<file path="config.mk">
export PLATFORM = asap7
export DESIGN_NAME = fifo_drain_ctrl
export DESIGN_NICKNAME = d
export VERILOG_FILES = /design/src/rtl/fifo_drain_ctrl.sv
export SDC_FILE = /design/constraint.sdc
export NUM_CORES = 1
export LEC_CHECK = 0
export ABC_AREA = 1
export BUFFER_PORTS_ARGS = -buffer_cell BUFx2_ASAP7_75t_R
export CORE_MARGIN = 2.5
export CORE_UTILIZATION = 51
export CORNER = TC
export DETAILED_ROUTE_END_ITERATION = 12
export PLACE_DENSITY = 0.88
export SLEW_MARGIN = 20
export SYNTH_ARGS = -nofsm -noshare
export SYNTH_HDL_FRONTEND = slang
export SYNTH_SLANG_ARGS = --single-unit
</file>
<file path="constraint.sdc">
# times in ps, capacitances in fF
create_clock -name clk -period 227 [get_ports clk]
set_input_delay 34.05 -clock clk [delete_from_list [all_inputs] [get_ports clk]]
set_output_delay 34.05 -clock clk [all_outputs]
set_load 0.5 [all_outputs]
</file>
<file path="src/rtl/fifo_drain_ctrl.sv">
// Read-side FIFO drain: credit-gated read strobes, 2-entry output buffer, valid/ready stream.
// Optional FIFO_DRAIN_CNT_EN adds a 16-bit accepted-beat counter on port word_count.
module fifo_drain_ctrl #(
  parameter int unsigned WIDTH     = 8,
  parameter int unsigned BURST_LEN = 4
) (
  input  logic             clk,
  input  logic             reset_n,
  input  logic             enable,
  input  logic             fifo_empty,
  output logic             fifo_read,
  input  logic [WIDTH-1:0] fifo_rdata,
  output logic             out_valid,
  input  logic             out_ready,
  output logic [WIDTH-1:0] out_data,
  output logic             out_last,
  output logic             busy
`ifdef FIFO_DRAIN_CNT_EN
  ,
  output logic [15:0]      word_count
`endif
);

  localparam int unsigned    BW        = (BURST_LEN > 1) ? $clog2(BURST_LEN) : 1;
  localparam logic [BW-1:0]  LAST_BEAT = BW'(BURST_LEN - 1);

  typedef enum logic [1:0] {
    S_IDLE,
    S_RUN,
    S_STOP
  } state_t;

  state_t           state;
  logic [1:0]       occ;
  logic             inflight;
  logic [BW-1:0]    beat_cnt;
  logic [WIDTH-1:0] slot0;
  logic [WIDTH-1:0] slot1;
  logic [1:0]       outstanding;
  logic             pop;

  assign outstanding = occ + {1'b0, inflight};
  assign out_valid   = (occ != 2'd0);
  assign pop         = out_valid & out_ready;
  assign out_data    = slot0;
  assign out_last    = out_valid & (beat_cnt == LAST_BEAT);
  assign busy        = inflight | out_valid;

  // A full credit count may still issue a read when the head leaves this cycle.
  always_comb begin
    fifo_read = 1'b0;
    if (reset_n && (state == S_RUN) && !fifo_empty) begin
      fifo_read = (outstanding < 2'd2) | ((outstanding == 2'd2) & pop);
    end
  end

  always_ff @(posedge clk) begin
    if (!reset_n) begin
      state    <= S_IDLE;
      occ      <= '0;
      inflight <= 1'b0;
      beat_cnt <= '0;
      slot0    <= '0;
      slot1    <= '0;
    end else begin
      inflight <= fifo_read;

      unique case (state)
        S_IDLE: if (enable) state <= S_RUN;
        S_RUN:  if (!enable) state <= S_STOP;
        S_STOP: begin
          if (enable)     state <= S_RUN;
          else if (!busy) state <= S_IDLE;
        end
        default: state <= S_IDLE;
      endcase

      if (pop) begin
        beat_cnt <= (beat_cnt == LAST_BEAT) ? '0 : beat_cnt + 1'b1;
      end

      // Capture lands behind the current contents; a pop shifts slot1 to the head.
      unique case ({inflight, pop})
        2'b10: begin
          if (occ == 2'd0) slot0 <= fifo_rdata;
          else             slot1 <= fifo_rdata;
          occ <= occ + 2'd1;
        end
        2'b01: begin
          slot0 <= slot1;
          occ   <= occ - 2'd1;
        end
        2'b11: begin
          if (occ == 2'd2) begin
            slot0 <= slot1;
            slot1 <= fifo_rdata;
          end else begin
            slot0 <= fifo_rdata;
          end
        end
        default: ;
      endcase
    end
  end

`ifdef FIFO_DRAIN_CNT_EN
  always_ff @(posedge clk) begin
    if (!reset_n)  word_count <= '0;
    else if (pop)  word_count <= word_count + 16'd1;
  end
`endif

endmodule

</file>
==> flow_summary.html, run 1 <==
<table>
<tr><th>Metric</th><th>Value</th></tr>
<tr><th colspan="2">Floorplanning</th></tr>
<tr><td>Height of the chip</td><td>11.15 um</td></tr>
<tr><td>Site row count</td><td>22</td></tr>
<tr><td>Effective utilization at floorplan</td><td>0.5318</td></tr>
<tr><td>Die width</td><td>11.15 um</td></tr>
<tr><td>Die Outline Area</td><td>124.3 um^2</td></tr>
<tr><td>Number of placed I/O pins</td><td>25</td></tr>
<tr><td>CORE AREA</td><td>36.25 um^2</td></tr>
<tr><th colspan="2">Route</th></tr>
<tr><td>DRT Wirelength</td><td>436 um</td></tr>
<tr><td>M4 Routed Length</td><td>24 um</td></tr>
<tr><td>M3 wire length</td><td>230 um</td></tr>
<tr><td>Drt initial violations</td><td>30</td></tr>
<tr><td>Final ANT Viol Nets</td><td>0</td></tr>
<tr><td>Average routed wire per standard cell</td><td>1.744 um</td></tr>
<tr><td>Total number of vias</td><td>1517</td></tr>
<tr><td>DR vias/cell</td><td>6.068</td></tr>
<tr><td>Drt first pass iters</td><td>2</td></tr>
<tr><td>M2 Wirelength</td><td>161 um</td></tr>
<tr><td>Final routed DRC violation total</td><td>0</td></tr>
<tr><th colspan="2">Worst setup path</th></tr>
<tr><td>Type of element launching the critical path</td><td>flop</td></tr>
<tr><td>Worst reg2reg path depth</td><td>8</td></tr>
<tr><td>Maximum fanout along the worst path</td><td>2</td></tr>
<tr><td>Worst stage delay on the critical path</td><td>74 ps</td></tr>
<tr><td>Type of the worst setup path</td><td>flop to primary output</td></tr>
<tr><td>Slack of the worst reg-to-reg path</td><td>-33 ps</td></tr>
<tr><td>Endpoint of the most critical register-to-register path</td><td>out_data[2]$_SDFFE_PN0P_</td></tr>
<tr><td>Required time of the critical path</td><td>193 ps</td></tr>
<tr><td>Arrival time worst endpoint</td><td>233 ps</td></tr>
<tr><td>Worst path slowest cell</td><td>DFFHQNx2_ASAP7_75t_R</td></tr>
<tr><td>Reg2reg start</td><td>occ[0]$_SDFFE_PN0P_</td></tr>
<tr><td>CP Cell Sequence</td><td>BUFx6f -&gt; NOR2x2 -&gt; XNOR2x2 -&gt; AOI21x1 -&gt; BUFx3</td></tr>
<tr><td>Critical path capture point type</td><td>primary output</td></tr>
<tr><th colspan="2">Place</th></tr>
<tr><td>Post-detail-place hpwl</td><td>314.5 um</td></tr>
<tr><td>Weighted congestion reported at the end of routability-driven placement</td><td>0.4718</td></tr>
<tr><td>Number of I/O port buffers</td><td>24</td></tr>
<tr><td>Instance area after placement</td><td>22.76 um^2</td></tr>
<tr><th colspan="2">Timing</th></tr>
<tr><td>Final hold vios</td><td>0</td></tr>
<tr><td>Minimum setup slack in the final design</td><td>-39.81 ps</td></tr>
<tr><td>Max Freq</td><td>3748 MHz</td></tr>
<tr><td>Worst-case hold slack</td><td>1.429 ps</td></tr>
<tr><td>Final setup violation count</td><td>24</td></tr>
<tr><td>Slew at the pin with the worst max-slew slack</td><td>65.14 ps</td></tr>
<tr><td>Final period util</td><td>1.175</td></tr>
<tr><td>Total negative slack for setup checks</td><td>-489.9 ps</td></tr>
<tr><td>Minimum clock period after layout</td><td>266.8 ps</td></tr>
<tr><td>Setup repair after global routing missed its margin</td><td>yes</td></tr>
<tr><td>Remaining max-slew budget at the tightest pin</td><td>0.7964</td></tr>
<tr><td>Max-slew violation count</td><td>0</td></tr>
<tr><td>Maximum clock skew at final layout</td><td>4.203 ps</td></tr>
<tr><th colspan="2">Clock tree</th></tr>
<tr><td>TritonCTS clock tree</td><td>built</td></tr>
<tr><td>Inserted Clock Buffers</td><td>3</td></tr>
<tr><td>Clock tree root buffer cell</td><td>BUFx2_ASAP7_75t_R</td></tr>
<tr><td>Clock transition at the register clock pins on the worst setup and hold paths after CTS</td><td>39 ps</td></tr>
<tr><td>Later-pin clock latency in the skew report</td><td>49 ps</td></tr>
<tr><td>Number of buffers on the longest clock path</td><td>2</td></tr>
<tr><td>Number of sinks on the clock net</td><td>23</td></tr>
<tr><td>CTS H-Tree Depth</td><td>1</td></tr>
<tr><th colspan="2">Power</th></tr>
<tr><td>Final Power</td><td>270.0 uW</td></tr>
<tr><td>Total power density per cell area</td><td>10470 nW/um^2</td></tr>
<tr><td>Static leakage</td><td>0.02526 uW</td></tr>
<tr><td>Max IR drop VDD</td><td>3.696 mV</td></tr>
<tr><th colspan="2">Synth</th></tr>
<tr><td>Library cells used by synthesis</td><td>21</td></tr>
<tr><td>Simple-gate share of the synthesized area</td><td>0.1808</td></tr>
<tr><td>Post-synth net total</td><td>169</td></tr>
<tr><td>Proportion of synthesized chip area in sequential cells</td><td>0.3480</td></tr>
<tr><td>Post-synthesis sequential element count</td><td>23</td></tr>
<tr><td>Post-synthesis instance area</td><td>19.28 um^2</td></tr>
<tr><td>Synthesized area per cell</td><td>0.1236 um^2</td></tr>
<tr><td>Post-synthesis adder-cell area fraction</td><td>0</td></tr>
<tr><td>Largest family of logic cells by synthesized area</td><td>compound AO/OA/AOI/OAI gates</td></tr>
<tr><td>Yosys Warn Count</td><td>1</td></tr>
<tr><td>Xor and xnor area share after synthesis</td><td>0.02496</td></tr>
<tr><td>Post-synthesis compound-gate area fraction</td><td>0.3533</td></tr>
<tr><td>Synthesized instance count</td><td>156</td></tr>
<tr><th colspan="2">GRT</th></tr>
<tr><td>Total congestion overflow after global routing</td><td>0</td></tr>
<tr><td>GRT Total Usage</td><td>0.04102</td></tr>
<tr><td>Pin count of the biggest net entering global routing</td><td>14</td></tr>
<tr><td>Vias in the first global route</td><td>1449</td></tr>
<tr><td>Global-route wire length before repair</td><td>666 um</td></tr>
<tr><th colspan="2">Outcome</th></tr>
<tr><td>Result of the run</td><td>finished, violations left</td></tr>
<tr><td>Failing checks</td><td>negative setup slack</td></tr>
<tr><th colspan="2">Finish</th></tr>
<tr><td>Area growth from synthesis to layout</td><td>33.81%</td></tr>
<tr><td>Filler cells</td><td>159</td></tr>
<tr><td>Ant. Diodes</td><td>0</td></tr>
<tr><td>Share of cells above drive strength 1</td><td>0.4078</td></tr>
<tr><td>Final design area excluding fillers</td><td>25.79 um^2</td></tr>
<tr><td>Top library cells by usage in the layout, fill and taps aside</td><td>30 x AOI21x1_ASAP7_75t_R, 30 x BUFx2_ASAP7_75t_R, 24 x INVx1_ASAP7_75t_R</td></tr>
<tr><td>Total area of sequential cells</td><td>6.736 um^2</td></tr>
<tr><td>Final core occ</td><td>0.7116</td></tr>
<tr><td>Footprint of the multi-input gates</td><td>11.75 um^2</td></tr>
<tr><td>Number of nets in the final layout</td><td>220</td></tr>
<tr><th colspan="2">Worst hold path</th></tr>
<tr><td>Number of cells on the worst hold path</td><td>3</td></tr>
<tr><td>Worst min path class</td><td>input pin to flop</td></tr>
<tr><td>Hold path endpoint</td><td>out_data[2]$_SDFFE_PN0P_</td></tr>
<tr><td>Hold Startpoint</td><td>fifo_rdata[2]</td></tr>
<tr><th colspan="2">Flow run</th></tr>
<tr><td>Max-cap check violation count</td><td>0</td></tr>
</table>
## flip-flops by register name, summed over array words and instances, names as in the netlist
register  count
out_data      8
slot1         8
beat_cnt      2
occ           2
state         2
inflight      1
## critical path: cells and delay by family (launching register included)
| kind | cells | cell delay, ps |
|---|---|---|
| AND/OR/NAND/NOR | 1 | 13 |
| AO/OA/AOI/OAI | 1 | 12 |
| flip-flops | 1 | 74 |
| XOR/XNOR | 1 | 40 |
| buffers and inverters | 2 | 43 |
## through the flow
step                setup WS [ps]  std cells
floorplan                   6.427        156
detailed placement         -4.900        229
global placement           0.2012        229
global route               -46.96        250
finish                     -39.81        250
CTS                        -38.51        248
## cell usage after synthesis (all sizes together)
library cell | number | area share
OAI21 | 18 | 0.11
AND2 | 2 | 0.0091
XOR2 | 1 | 0.0083
AO21 | 9 | 0.041
NOR2 | 5 | 0.026
DFFHQN | 23 | 0.35
NAND3 | 1 | 0.0083
NAND2 | 24 | 0.11
XNOR2 | 2 | 0.017
BUF | 6 | 0.033
OA211 | 1 | 0.0061
AND3 | 2 | 0.0091
OR3 | 3 | 0.014
INV | 26 | 0.061
AOI21 | 30 | 0.18
OA21 | 3 | 0.016
## final cells by class
cell class              count  share of cell area
multi-input cells         102              0.4556
flip-flops and latches     23              0.2612
repair buffers             51              0.1764
well taps                  44             0.04975
inverters                  26             0.04579
clock buffers               4             0.01131
## how the worst max path moves through the flow
stage | slack [ps] | depth (start not counted) | end | start
floorplan | 6 | 6 | out_data[0]$_SDFFE_PN0P_ | occ[1]$_SDFFE_PN0P_
global placement | 0.2 | 6 | fifo_read | occ[0]$_SDFFE_PN0P_
detailed placement | -5 | 6 | fifo_read | occ[0]$_SDFFE_PN0P_
CTS | -39 | 5 | fifo_read | occ[0]$_SDFFE_PN0P_
global route | -47 | 6 | fifo_read | occ[0]$_SDFFE_PN0P_
finish | -40 | 5 | fifo_read | occ[0]$_SDFFE_PN0P_
## layer usage
metal / global-route usage / part of all wire / vias to the layer above
M6: 0 / 0 / 0
M5: 0.01959 / 0.041 / 0
M7: 0 / 0 / -
M3: 0.08851 / 0.53 / 81
M2: 0.08197 / 0.37 / 815
M4: 0.006823 / 0.055 / 18
M1: - / - / 603
## power breakdown
| part | total [uW] | switching (uW) | internal (uW) |
|---|---|---|---|
| Clock | 54.1 | 36.1 | 18.0 |
| Combinational | 81.4 | 44.0 | 37.4 |
| Sequential | 134 | 5.30 | 129 |
## cells by family (layout without fill, tap and decap cells)
group,after synthesis,after routing
xor gates and xnor gates,3,3
AOI/OAI and AO/OA,61,61
and+or+nand+nor,37,38
DFF,23,23
buffers and inverters,32,81
## timing repair
item | 4_1_cts | 5_1_grt
resized for setup | 11 | 20
gates cloned | 1 | 0
endpoints found under the hold margin | 6 | 0
pin swaps | 5 | 21
setup buffers | 8 | 5
setup endpoints to repair | 8 | 23
hold buffers | 6 | 0
No activity file was read; power rests on OpenSTA's default activity.
==> inputs of run 2 (changes only) <==
--- a/config.mk
+++ b/config.mk
@@ -5,10 +5,9 @@
 export SDC_FILE = /design/constraint.sdc
 export NUM_CORES = 1
 export LEC_CHECK = 0
-export ABC_AREA = 1
 export BUFFER_PORTS_ARGS = -buffer_cell BUFx2_ASAP7_75t_R
 export CORE_MARGIN = 2.5
-export CORE_UTILIZATION = 51
+export CORE_UTILIZATION = 50
 export CORNER = TC
 export DETAILED_ROUTE_END_ITERATION = 12
 export PLACE_DENSITY = 0.88
==> flow_summary.html, run 2 <==
<table>
<tr><th>Metric</th><th>Value</th></tr>
<tr><th colspan="2">GRT</th></tr>
<tr><td>Vias in the first global route</td><td>1334 (-7.9%)</td></tr>
<tr><td>Total congestion overflow after global routing</td><td>0 (unchanged)</td></tr>
<tr><td>GRT Total Usage</td><td>0.04043 (-0.0005879)</td></tr>
<tr><td>Pin count of the biggest net entering global routing</td><td>24 (+10)</td></tr>
<tr><td>Global-route wire length before repair</td><td>656 um (-1.5%)</td></tr>
<tr><th colspan="2">Timing</th></tr>
<tr><td>Minimum setup slack in the final design</td><td>-48.52 ps (-8.710 ps)</td></tr>
<tr><td>Remaining max-slew budget at the tightest pin</td><td>0.8336 (+0.03718)</td></tr>
<tr><td>Final period util</td><td>1.214 (+0.03837)</td></tr>
<tr><td>Slew at the pin with the worst max-slew slack</td><td>53.24 ps (-11.90 ps)</td></tr>
<tr><td>Final setup violation count</td><td>22 (-8.3%)</td></tr>
<tr><td>Maximum clock skew at final layout</td><td>4.412 ps (+0.2092 ps)</td></tr>
<tr><td>Minimum clock period after layout</td><td>275.5 ps (+8.710 ps)</td></tr>
<tr><td>Max Freq</td><td>3629 MHz (-3.2%)</td></tr>
<tr><td>Max-slew violation count</td><td>0 (unchanged)</td></tr>
<tr><td>Setup repair after global routing missed its margin</td><td>yes</td></tr>
<tr><td>Final hold vios</td><td>0 (unchanged)</td></tr>
<tr><td>Worst-case hold slack</td><td>7.892 ps (+6.463 ps)</td></tr>
<tr><th colspan="2">Worst setup path</th></tr>
<tr><td>Type of the worst setup path</td><td>flop to primary output</td></tr>
<tr><td>Type of element launching the critical path</td><td>flop</td></tr>
<tr><td>Arrival time worst endpoint</td><td>241 ps (+9 ps)</td></tr>
<tr><td>Worst stage delay on the critical path</td><td>80 ps (+7 ps)</td></tr>
<tr><td>Critical path capture point type</td><td>primary output</td></tr>
<tr><td>Required time of the critical path</td><td>193 ps (about the same)</td></tr>
<tr><td>Maximum fanout along the worst path</td><td>4 (+2)</td></tr>
<tr><td>CP Cell Sequence</td><td>OR2x6 -&gt; OR3x1 -&gt; AND5x1 -&gt; BUFx3</td></tr>
<tr><td>Worst path slowest cell</td><td>DFFHQNx2_ASAP7_75t_R</td></tr>
<tr><th colspan="2">Power</th></tr>
<tr><td>Fraction of power consumed by the clock network</td><td>0.274 (+0.073)</td></tr>
<tr><td>Switching part of the total</td><td>0.2649 (-0.05124)</td></tr>
<tr><td>Final Power</td><td>257.2 uW (-4.8%)</td></tr>
<tr><td>Static leakage</td><td>0.02494 uW (-1.3%)</td></tr>
<tr><td>Total power density per cell area</td><td>10980 nW/um^2 (+4.8%)</td></tr>
<tr><td>Max IR drop VDD</td><td>3.531 mV (-4.5%)</td></tr>
<tr><td>Register share of total power</td><td>0.496 (-0.002)</td></tr>
<tr><td>Switching power summed over all nets</td><td>68.12 uW (-20%)</td></tr>
<tr><td>Design internal power</td><td>189.0 uW (+2.4%)</td></tr>
<tr><td>Part of the total power dissipated in combinational logic</td><td>0.231 (-0.071)</td></tr>
<tr><th colspan="2">Synth</th></tr>
<tr><td>Xor and xnor area share after synthesis</td><td>0.03586 (+0.01089)</td></tr>
<tr><td>Synthesized area per cell</td><td>0.1316 um^2 (+6.5%)</td></tr>
<tr><td>Post-synthesis instance area</td><td>18.30 um^2 (-5.1%)</td></tr>
<tr><td>Post-synthesis compound-gate area fraction</td><td>0.2215 (-0.1317)</td></tr>
<tr><td>Fraction of synthesized cell area taken by the top area cell type</td><td>0.3665 (+0.01858)</td></tr>
<tr><td>Post-synthesis sequential element count</td><td>23 (unchanged)</td></tr>
<tr><td>Synthesized instance count</td><td>139 (-11%)</td></tr>
<tr><td>Library cell with the highest instance count after synthesis</td><td>INVx1_ASAP7_75t_R</td></tr>
<tr><td>Cell types occupying the most area after synthesis</td><td>DFFHQNx1_ASAP7_75t_R 37%, AOI221x1_ASAP7_75t_R 8.9%, OA211x2_ASAP7_75t_R 6.4%</td></tr>
<tr><td>Simple-gate share of the synthesized area</td><td>0.2430 (+0.06224)</td></tr>
<tr><td>Yosys Warn Count</td><td>1 (unchanged)</td></tr>
<tr><td>Post-synth net total</td><td>152 (-10%)</td></tr>
<tr><td>Most frequent cells after synthesis</td><td>24 x INVx1_ASAP7_75t_R, 23 x DFFHQNx1_ASAP7_75t_R, 11 x AND3x1_ASAP7_75t_R, 10 x NAND2x1_ASAP7_75t_R, 10 x OA211x2_ASAP7_75t_R</td></tr>
<tr><td>Library cells used by synthesis</td><td>27 (+29%)</td></tr>
<tr><td>Post-synthesis adder-cell area fraction</td><td>0 (unchanged)</td></tr>
<tr><td>Proportion of synthesized chip area in sequential cells</td><td>0.3665 (+0.01858)</td></tr>
<tr><td>Fraction of registers with async set/reset</td><td>0 (unchanged)</td></tr>
<tr><td>Most instantiated flip-flop cell in the synthesis netlist</td><td>DFFHQNx1_ASAP7_75t_R</td></tr>
<tr><td>Post-synthesis cell type with the largest combined area</td><td>DFFHQNx1_ASAP7_75t_R</td></tr>
<tr><td>Largest family of logic cells by synthesized area</td><td>simple AND/OR/NAND/NOR gates</td></tr>
<tr><th colspan="2">Clock tree</th></tr>
<tr><td>Later-pin clock latency in the skew report</td><td>50 ps (about the same)</td></tr>
<tr><td>Clock tree root buffer cell</td><td>BUFx2_ASAP7_75t_R</td></tr>
<tr><td>Clock transition at the register clock pins on the worst setup and hold paths after CTS</td><td>42 ps (+3 ps)</td></tr>
<tr><td>CTS H-Tree Depth</td><td>1 (unchanged)</td></tr>
<tr><td>Inserted Clock Buffers</td><td>3 (unchanged)</td></tr>
<tr><td>TritonCTS clock tree</td><td>built</td></tr>
<tr><td>Hold bufs inserted after CTS</td><td>0 (-6)</td></tr>
<tr><td>Number of sinks on the clock net</td><td>23 (unchanged)</td></tr>
<tr><td>Number of buffers on the longest clock path</td><td>2 (unchanged)</td></tr>
<tr><th colspan="2">Route</th></tr>
<tr><td>Drt first pass iters</td><td>2 (unchanged)</td></tr>
<tr><td>Average routed wire per standard cell</td><td>2.009 um (+15%)</td></tr>
<tr><td>DR vias/cell</td><td>6.541 (+7.8%)</td></tr>
<tr><td>Total number of vias</td><td>1426 (-6.0%)</td></tr>
<tr><td>Final routed DRC violation total</td><td>0 (unchanged)</td></tr>
<tr><td>Drt initial violations</td><td>23 (-23%)</td></tr>
<tr><td>DRT Wirelength</td><td>438 um (+0.46%)</td></tr>
<tr><td>Final ANT Viol Nets</td><td>0 (unchanged)</td></tr>
<tr><th colspan="2">Finish</th></tr>
<tr><td>Area growth from synthesis to layout</td><td>28.05%</td></tr>
<tr><td>Final design area excluding fillers</td><td>23.43 um^2 (-9.2%)</td></tr>
<tr><td>Most common cell after layout, fill and taps aside</td><td>BUFx2_ASAP7_75t_R</td></tr>
<tr><td>Share of cells above drive strength 1</td><td>0.4773 (+0.06951)</td></tr>
<tr><td>Ant. Diodes</td><td>0 (unchanged)</td></tr>
<tr><td>Filler-free cell count of the finished design</td><td>218 (-13%)</td></tr>
<tr><td>Top library cells by usage in the layout, fill and taps aside</td><td>24 x BUFx2_ASAP7_75t_R, 23 x INVx1_ASAP7_75t_R, 22 x DFFHQNx1_ASAP7_75t_R</td></tr>
<tr><td>Number of nets in the final layout</td><td>190 (-14%)</td></tr>
<tr><th colspan="2">Place</th></tr>
<tr><td>Post-placement setup slack</td><td>-3.218 ps (+1.682 ps)</td></tr>
<tr><td>Post-detail-place hpwl</td><td>273.9 um (-13%)</td></tr>
<tr><td>Instance area after placement</td><td>20.59 um^2 (-9.5%)</td></tr>
<tr><td>Number of I/O port buffers</td><td>24 (unchanged)</td></tr>
<tr><td>Weighted congestion reported at the end of routability-driven placement</td><td>0.4651 (-1.4%)</td></tr>
<tr><td>Post-placement cell count</td><td>200 (-13%)</td></tr>
<tr><th colspan="2">Floorplanning</th></tr>
<tr><td>Die width</td><td>11.05 um (-0.88%)</td></tr>
<tr><td>Effective utilization at floorplan</td><td>0.5384 (+0.006615)</td></tr>
<tr><td>CORE AREA</td><td>33.99 um^2 (-6.2%)</td></tr>
<tr><td>Die Outline Area</td><td>122.1 um^2 (-1.8%)</td></tr>
<tr><td>Height of the chip</td><td>11.05 um (-0.88%)</td></tr>
<tr><td>Site row count</td><td>21 (-4.5%)</td></tr>
<tr><td>Number of placed I/O pins</td><td>25 (unchanged)</td></tr>
<tr><th colspan="2">Flow run</th></tr>
<tr><td>Max-cap check violation count</td><td>0 (unchanged)</td></tr>
<tr><th colspan="2">Outcome</th></tr>
<tr><td>Failing checks</td><td>negative setup slack</td></tr>
<tr><td>Result of the run</td><td>finished, violations left</td></tr>
<tr><th colspan="2">Worst hold path</th></tr>
<tr><td>Worst min path class</td><td>input pin to flop</td></tr>
</table>
## run 2: power by group through the flow
stage | registers (uW) | logic [uW] | clock network [uW]
2_1_floorplan | 132 | 35.1 | 0
3_3_place_gp | 133 | 41.2 | 0
3_5_place_dp | 133 | 42.2 | 0
4_1_cts | 127 | 52.3 | 68.9
5_1_grt | 128 | 61.6 | 73.2
6_report | 127 | 59.4 | 70.4
## run 2: per-stage QoR
stage / utilization / TNS, ps
detailed placement: 0.6057 / -13.80
global route: 0.6894 / -474.8
finish: 0.6894 / -401.9
global placement: 0.6057 / 0
CTS: 0.6684 / -256.7
floorplan: - / 0
## run 2: critical path, delay by kind of cell, from the launching register on
| kind | cells | cell delay, ps |
|---|---|---|
| simple gates | 3 | 94 |
| flops | 1 | 80 |
| buf+inv | 1 | 17 |
## run 2: layout make-up
type / instances / area, um^2
clock buffers: 4 / 0.4228
fillers: 164 / 10.56
inverters: 25 / 1.181
multi-input cells: 81 / 9.754
flip-flops and latches: 23 / 6.721
well taps: 42 / 1.225
repair buffers: 43 / 4.126
## run 2: per-layer routing
metal | wire (um) | GRT usage | vias to the layer above | part of all wire
M4 | 32 | 0.009798 | 19 | 0.073
M1 | - | - | 553 | -
M5 | 22 | 0.01733 | 0 | 0.050
M3 | 226 | 0.08942 | 91 | 0.52
M2 | 157 | 0.07828 | 763 | 0.36
M6 | 0 | 0 | 0 | 0
M7 | 0 | 0 | - | 0
## run 2: kinds of logic (layout without fill, tap and decap cells)
group | after synthesis | in the layout
xor gates and xnor gates | 4 | 4
and+or+nand+nor | 46 | 47
DFF | 23 | 23
buffers and inverters | 37 | 72
AOI/OAI and AO/OA | 29 | 30
## run 2: repair_timing
item	4_1_cts	5_1_grt
cloned	2	1
resized for setup	18	6
setup buffers	9	4
endpoints found under the setup margin	18	23
pin swaps	9	9
## run 2: path summary, 6_finish.rpt
check,start,end,slack (ps),cells after the start
max reg2reg,occ[0]$_SDFFE_PN0P_,slot1[1]$_SDFFE_PN0P_,-23,7
min,fifo_empty,inflight$_SDFF_PN0_,8,3
min reg2reg,state[1]$_SDFFE_PN0P_,state[0]$_SDFFE_PN0P_,71,1
max,inflight$_SDFF_PN0_,fifo_read,-49,4
==> inputs of run 3 (changes only) <==
--- a/config.mk
+++ b/config.mk
@@ -5,11 +5,11 @@
 export SDC_FILE = /design/constraint.sdc
 export NUM_CORES = 1
 export LEC_CHECK = 0
-export BUFFER_PORTS_ARGS = -buffer_cell BUFx2_ASAP7_75t_R
 export CORE_MARGIN = 2.5
-export CORE_UTILIZATION = 50
+export CORE_UTILIZATION = 56
 export CORNER = TC
 export DETAILED_ROUTE_END_ITERATION = 12
+export DONT_BUFFER_PORTS = 1
 export PLACE_DENSITY = 0.88
 export SLEW_MARGIN = 20
 export SYNTH_ARGS = -nofsm -noshare
==> constraint.sdc (replaced) <==
# times in ps, capacitances in fF
create_clock -name clk -period 240 [get_ports clk]
set_input_delay 36 -clock clk [delete_from_list [all_inputs] [get_ports clk]]
set_output_delay 36 -clock clk [all_outputs]
set_load 0.5 [all_outputs]
==> flow_summary.html, run 3 (synthesis results as in run 2) <==
<table>
<tr><th>Metric</th><th>Value</th></tr>
<tr><th colspan="2">Power</th></tr>
<tr><td>Switching power summed over all nets</td><td>56.40 uW (-17%)</td></tr>
<tr><td>Static leakage</td><td>0.01959 uW (-21%)</td></tr>
<tr><td>Register share of total power</td><td>0.565 (+0.069)</td></tr>
<tr><td>Design internal power</td><td>156.2 uW (-17%)</td></tr>
<tr><td>Final Power</td><td>212.6 uW (-17%)</td></tr>
<tr><td>Part of the total power dissipated in combinational logic</td><td>0.195 (-0.036)</td></tr>
<tr><td>Total power density per cell area</td><td>10090 nW/um^2 (-8.1%)</td></tr>
<tr><td>Switching part of the total</td><td>0.2653 (+0.0003997)</td></tr>
<tr><td>Max IR drop VDD</td><td>7.723 mV (+120%)</td></tr>
<tr><td>Fraction of power consumed by the clock network</td><td>0.241 (-0.033)</td></tr>
<tr><th colspan="2">Route</th></tr>
<tr><td>Total number of vias</td><td>1383 (-3.0%)</td></tr>
<tr><td>Final ANT Viol Nets</td><td>0 (unchanged)</td></tr>
<tr><td>Final routed DRC violation total</td><td>0 (unchanged)</td></tr>
<tr><td>DR vias/cell</td><td>6.950 (+6.2%)</td></tr>
<tr><td>DRT Wirelength</td><td>396 um (-9.6%)</td></tr>
<tr><td>Average routed wire per standard cell</td><td>1.990 um (-0.96%)</td></tr>
<tr><td>Drt first pass iters</td><td>4 (+2)</td></tr>
<tr><td>Drt initial violations</td><td>32 (+39%)</td></tr>
<tr><th colspan="2">Finish</th></tr>
<tr><td>Top library cells by usage in the layout, fill and taps aside</td><td>23 x INVx1_ASAP7_75t_R, 23 x DFFHQNx1_ASAP7_75t_R, 20 x BUFx2_ASAP7_75t_R</td></tr>
<tr><td>Filler-free cell count of the finished design</td><td>199 (-8.7%)</td></tr>
<tr><td>Area growth from synthesis to layout</td><td>15.14%</td></tr>
<tr><td>Ant. Diodes</td><td>0 (unchanged)</td></tr>
<tr><td>Final design area excluding fillers</td><td>21.07 um^2 (-10%)</td></tr>
<tr><td>Total area of sequential cells</td><td>6.707 um^2 (-0.22%)</td></tr>
<tr><td>Share of cells above drive strength 1</td><td>0.4025 (-0.07476)</td></tr>
<tr><td>Number of nets in the final layout</td><td>173 (-8.9%)</td></tr>
<tr><td>Footprint of the multi-input gates</td><td>9.652 um^2 (-1.0%)</td></tr>
<tr><td>Filler cells</td><td>141 (-14%)</td></tr>
<tr><th colspan="2">Worst setup path</th></tr>
<tr><td>Type of element launching the critical path</td><td>flop</td></tr>
<tr><td>Required time of the critical path</td><td>204 ps (+11 ps)</td></tr>
<tr><td>Type of the worst setup path</td><td>flop to primary output</td></tr>
<tr><td>Endpoint of the most critical register-to-register path</td><td>slot1[6]$_SDFFE_PN0P_</td></tr>
<tr><td>Maximum fanout along the worst path</td><td>3 (-1)</td></tr>
<tr><td>Slack of the worst reg-to-reg path</td><td>8 ps (+31 ps)</td></tr>
<tr><td>Arrival time worst endpoint</td><td>220 ps (-21 ps)</td></tr>
<tr><td>Critical path capture point type</td><td>primary output</td></tr>
<tr><td>Reg2reg start</td><td>occ[0]$_SDFFE_PN0P_</td></tr>
<tr><td>Worst reg2reg path depth</td><td>7 (unchanged)</td></tr>
<tr><th colspan="2">Place</th></tr>
<tr><td>Post-placement setup slack</td><td>17.43 ps (+20.65 ps)</td></tr>
<tr><td>Post-placement cell count</td><td>170 (-15%)</td></tr>
<tr><td>Weighted congestion reported at the end of routability-driven placement</td><td>0.4772 (+2.6%)</td></tr>
<tr><td>Instance area after placement</td><td>18.43 um^2 (-10%)</td></tr>
<tr><td>Post-detail-place hpwl</td><td>255.6 um (-6.7%)</td></tr>
<tr><td>Number of I/O port buffers</td><td>0 (-100%)</td></tr>
<tr><th colspan="2">Worst hold path</th></tr>
<tr><td>Hold Startpoint</td><td>reset_n</td></tr>
<tr><td>Number of cells on the worst hold path</td><td>1 (-2)</td></tr>
<tr><td>Hold path endpoint</td><td>slot1[5]$_SDFFE_PN0P_</td></tr>
<tr><td>Worst min path class</td><td>input pin to flop</td></tr>
<tr><th colspan="2">Outcome</th></tr>
<tr><td>Failing checks</td><td>negative setup slack</td></tr>
<tr><td>Result of the run</td><td>finished, violations left</td></tr>
<tr><th colspan="2">Floorplanning</th></tr>
<tr><td>Die width</td><td>10.72 um (-3.0%)</td></tr>
<tr><td>Effective utilization at floorplan</td><td>0.5976 (+0.05922)</td></tr>
<tr><td>Site row count</td><td>20 (-4.8%)</td></tr>
<tr><td>Die Outline Area</td><td>114.8 um^2 (-5.9%)</td></tr>
<tr><td>Height of the chip</td><td>10.72 um (-3.0%)</td></tr>
<tr><td>CORE AREA</td><td>30.62 um^2 (-9.9%)</td></tr>
<tr><td>Number of placed I/O pins</td><td>25 (unchanged)</td></tr>
<tr><th colspan="2">Timing</th></tr>
<tr><td>Minimum clock period after layout</td><td>256.3 ps</td></tr>
<tr><td>Final setup violation count</td><td>1 (-95%)</td></tr>
<tr><td>Max Freq</td><td>3901 MHz</td></tr>
<tr><td>Slew at the pin with the worst max-slew slack</td><td>74.60 ps (+21.36 ps)</td></tr>
<tr><td>Final hold vios</td><td>0 (unchanged)</td></tr>
<tr><td>Final period util</td><td>1.068</td></tr>
<tr><td>Max-slew violation count</td><td>0 (unchanged)</td></tr>
<tr><td>Remaining max-slew budget at the tightest pin</td><td>0.7669 (-0.06674)</td></tr>
<tr><td>Setup repair after global routing missed its margin</td><td>yes</td></tr>
<tr><td>Worst-case hold slack</td><td>0.4804 ps (-7.412 ps)</td></tr>
<tr><td>Minimum setup slack in the final design</td><td>-16.35 ps (+32.18 ps)</td></tr>
<tr><td>Maximum clock skew at final layout</td><td>4.415 ps (+0.003190 ps)</td></tr>
<tr><th colspan="2">Flow run</th></tr>
<tr><td>Max-cap check violation count</td><td>0 (unchanged)</td></tr>
<tr><th colspan="2">GRT</th></tr>
<tr><td>Pin count of the biggest net entering global routing</td><td>19 (-21%)</td></tr>
<tr><td>Vias in the first global route</td><td>1181 (-11%)</td></tr>
<tr><td>Total congestion overflow after global routing</td><td>0 (unchanged)</td></tr>
<tr><td>Global-route wire length before repair</td><td>566 um (-14%)</td></tr>
<tr><td>GRT Total Usage</td><td>0.03765 (-0.002780)</td></tr>
<tr><th colspan="2">Clock tree</th></tr>
<tr><td>Clock transition at the register clock pins on the worst setup and hold paths after CTS</td><td>39 ps (-3 ps)</td></tr>
<tr><td>Later-pin clock latency in the skew report</td><td>49 ps (about the same)</td></tr>
<tr><td>Clock tree root buffer cell</td><td>BUFx2_ASAP7_75t_R</td></tr>
<tr><td>TritonCTS clock tree</td><td>built</td></tr>
<tr><td>Number of sinks on the clock net</td><td>23 (unchanged)</td></tr>
<tr><td>CTS H-Tree Depth</td><td>1 (unchanged)</td></tr>
<tr><td>Inserted Clock Buffers</td><td>3 (unchanged)</td></tr>
<tr><td>Number of buffers on the longest clock path</td><td>2 (unchanged)</td></tr>
</table>
## run 3: layout make-up
class                      count  area share
multi-input combinational     81      0.4581
sequential                    23      0.3183
timing repair buffer          26     0.09965
tap                           40     0.05536
inverter                      25     0.05467
clock buffer                   4     0.01384
## run 3: worst max-delay path, cell delays in order (launching register included)
cell and delay [ps]:
DFFHQNx1_ASAP7_75t_R 61, BUFx3_ASAP7_75t_R 26, BUFx6f_ASAP7_75t_R 19, NOR2x2_ASAP7_75t_R 9
OR3x1_ASAP7_75t_R 18, AND5x1_ASAP7_75t_R 37
## run 3: worst max-delay path by stage
stage                        startpoint                        to  slack, ps  cells past startpoint
floorplan           inflight$_SDFF_PN0_                 fifo_read         13                      5
global placement    occ[0]$_SDFFE_PN0P_  out_data[1]$_SDFFE_PN0P_         23                      5
detailed placement  occ[0]$_SDFFE_PN0P_  out_data[1]$_SDFFE_PN0P_         17                      5
CTS                 occ[0]$_SDFFE_PN0P_                 fifo_read        -14                      4
global route        occ[0]$_SDFFE_PN0P_                 fifo_read        -26                      5
finish              occ[0]$_SDFFE_PN0P_                 fifo_read        -16                      5
## run 3: per-layer routing
layer	GRT usage	vias to the layer above	wire, um
M3	0.06849	100	188
M5	0.01299	0	18
M2	0.07738	749	129
M7	0	-	0
M6	0	0	0
M4	0.02605	17	60
M1	-	517	-
## run 3: metrics by stage
stage	utilization	TNS, ps
2_1_floorplan	-	0
3_3_place_gp	0.6019	0
3_5_place_dp	0.6019	0
4_1_cts	0.6600	-25.88
5_1_grt	0.6881	-26.36
6_report	0.6881	-16.35
## run 3: what timing repair did
item / CTS / global route
cloned: 0 / 2
setup endpoints to repair: 1 / 16
hold buffers: 12 / 4
gates resized for setup: 3 / 2
setup buffers: 5 / 2
pin swaps: 5 / 3
endpoints found under the hold margin: 22 / 4
## run 3: power by group through the flow
stage          combinational, uW  sequential (uW)  clock (uW)
6_report                    41.4              120        51.2
3_3_place_gp                28.7              125           0
2_1_floorplan               33.2              125           0
5_1_grt                     43.3              120        54.2
3_5_place_dp                29.2              126           0
4_1_cts                     36.8              120        50.6
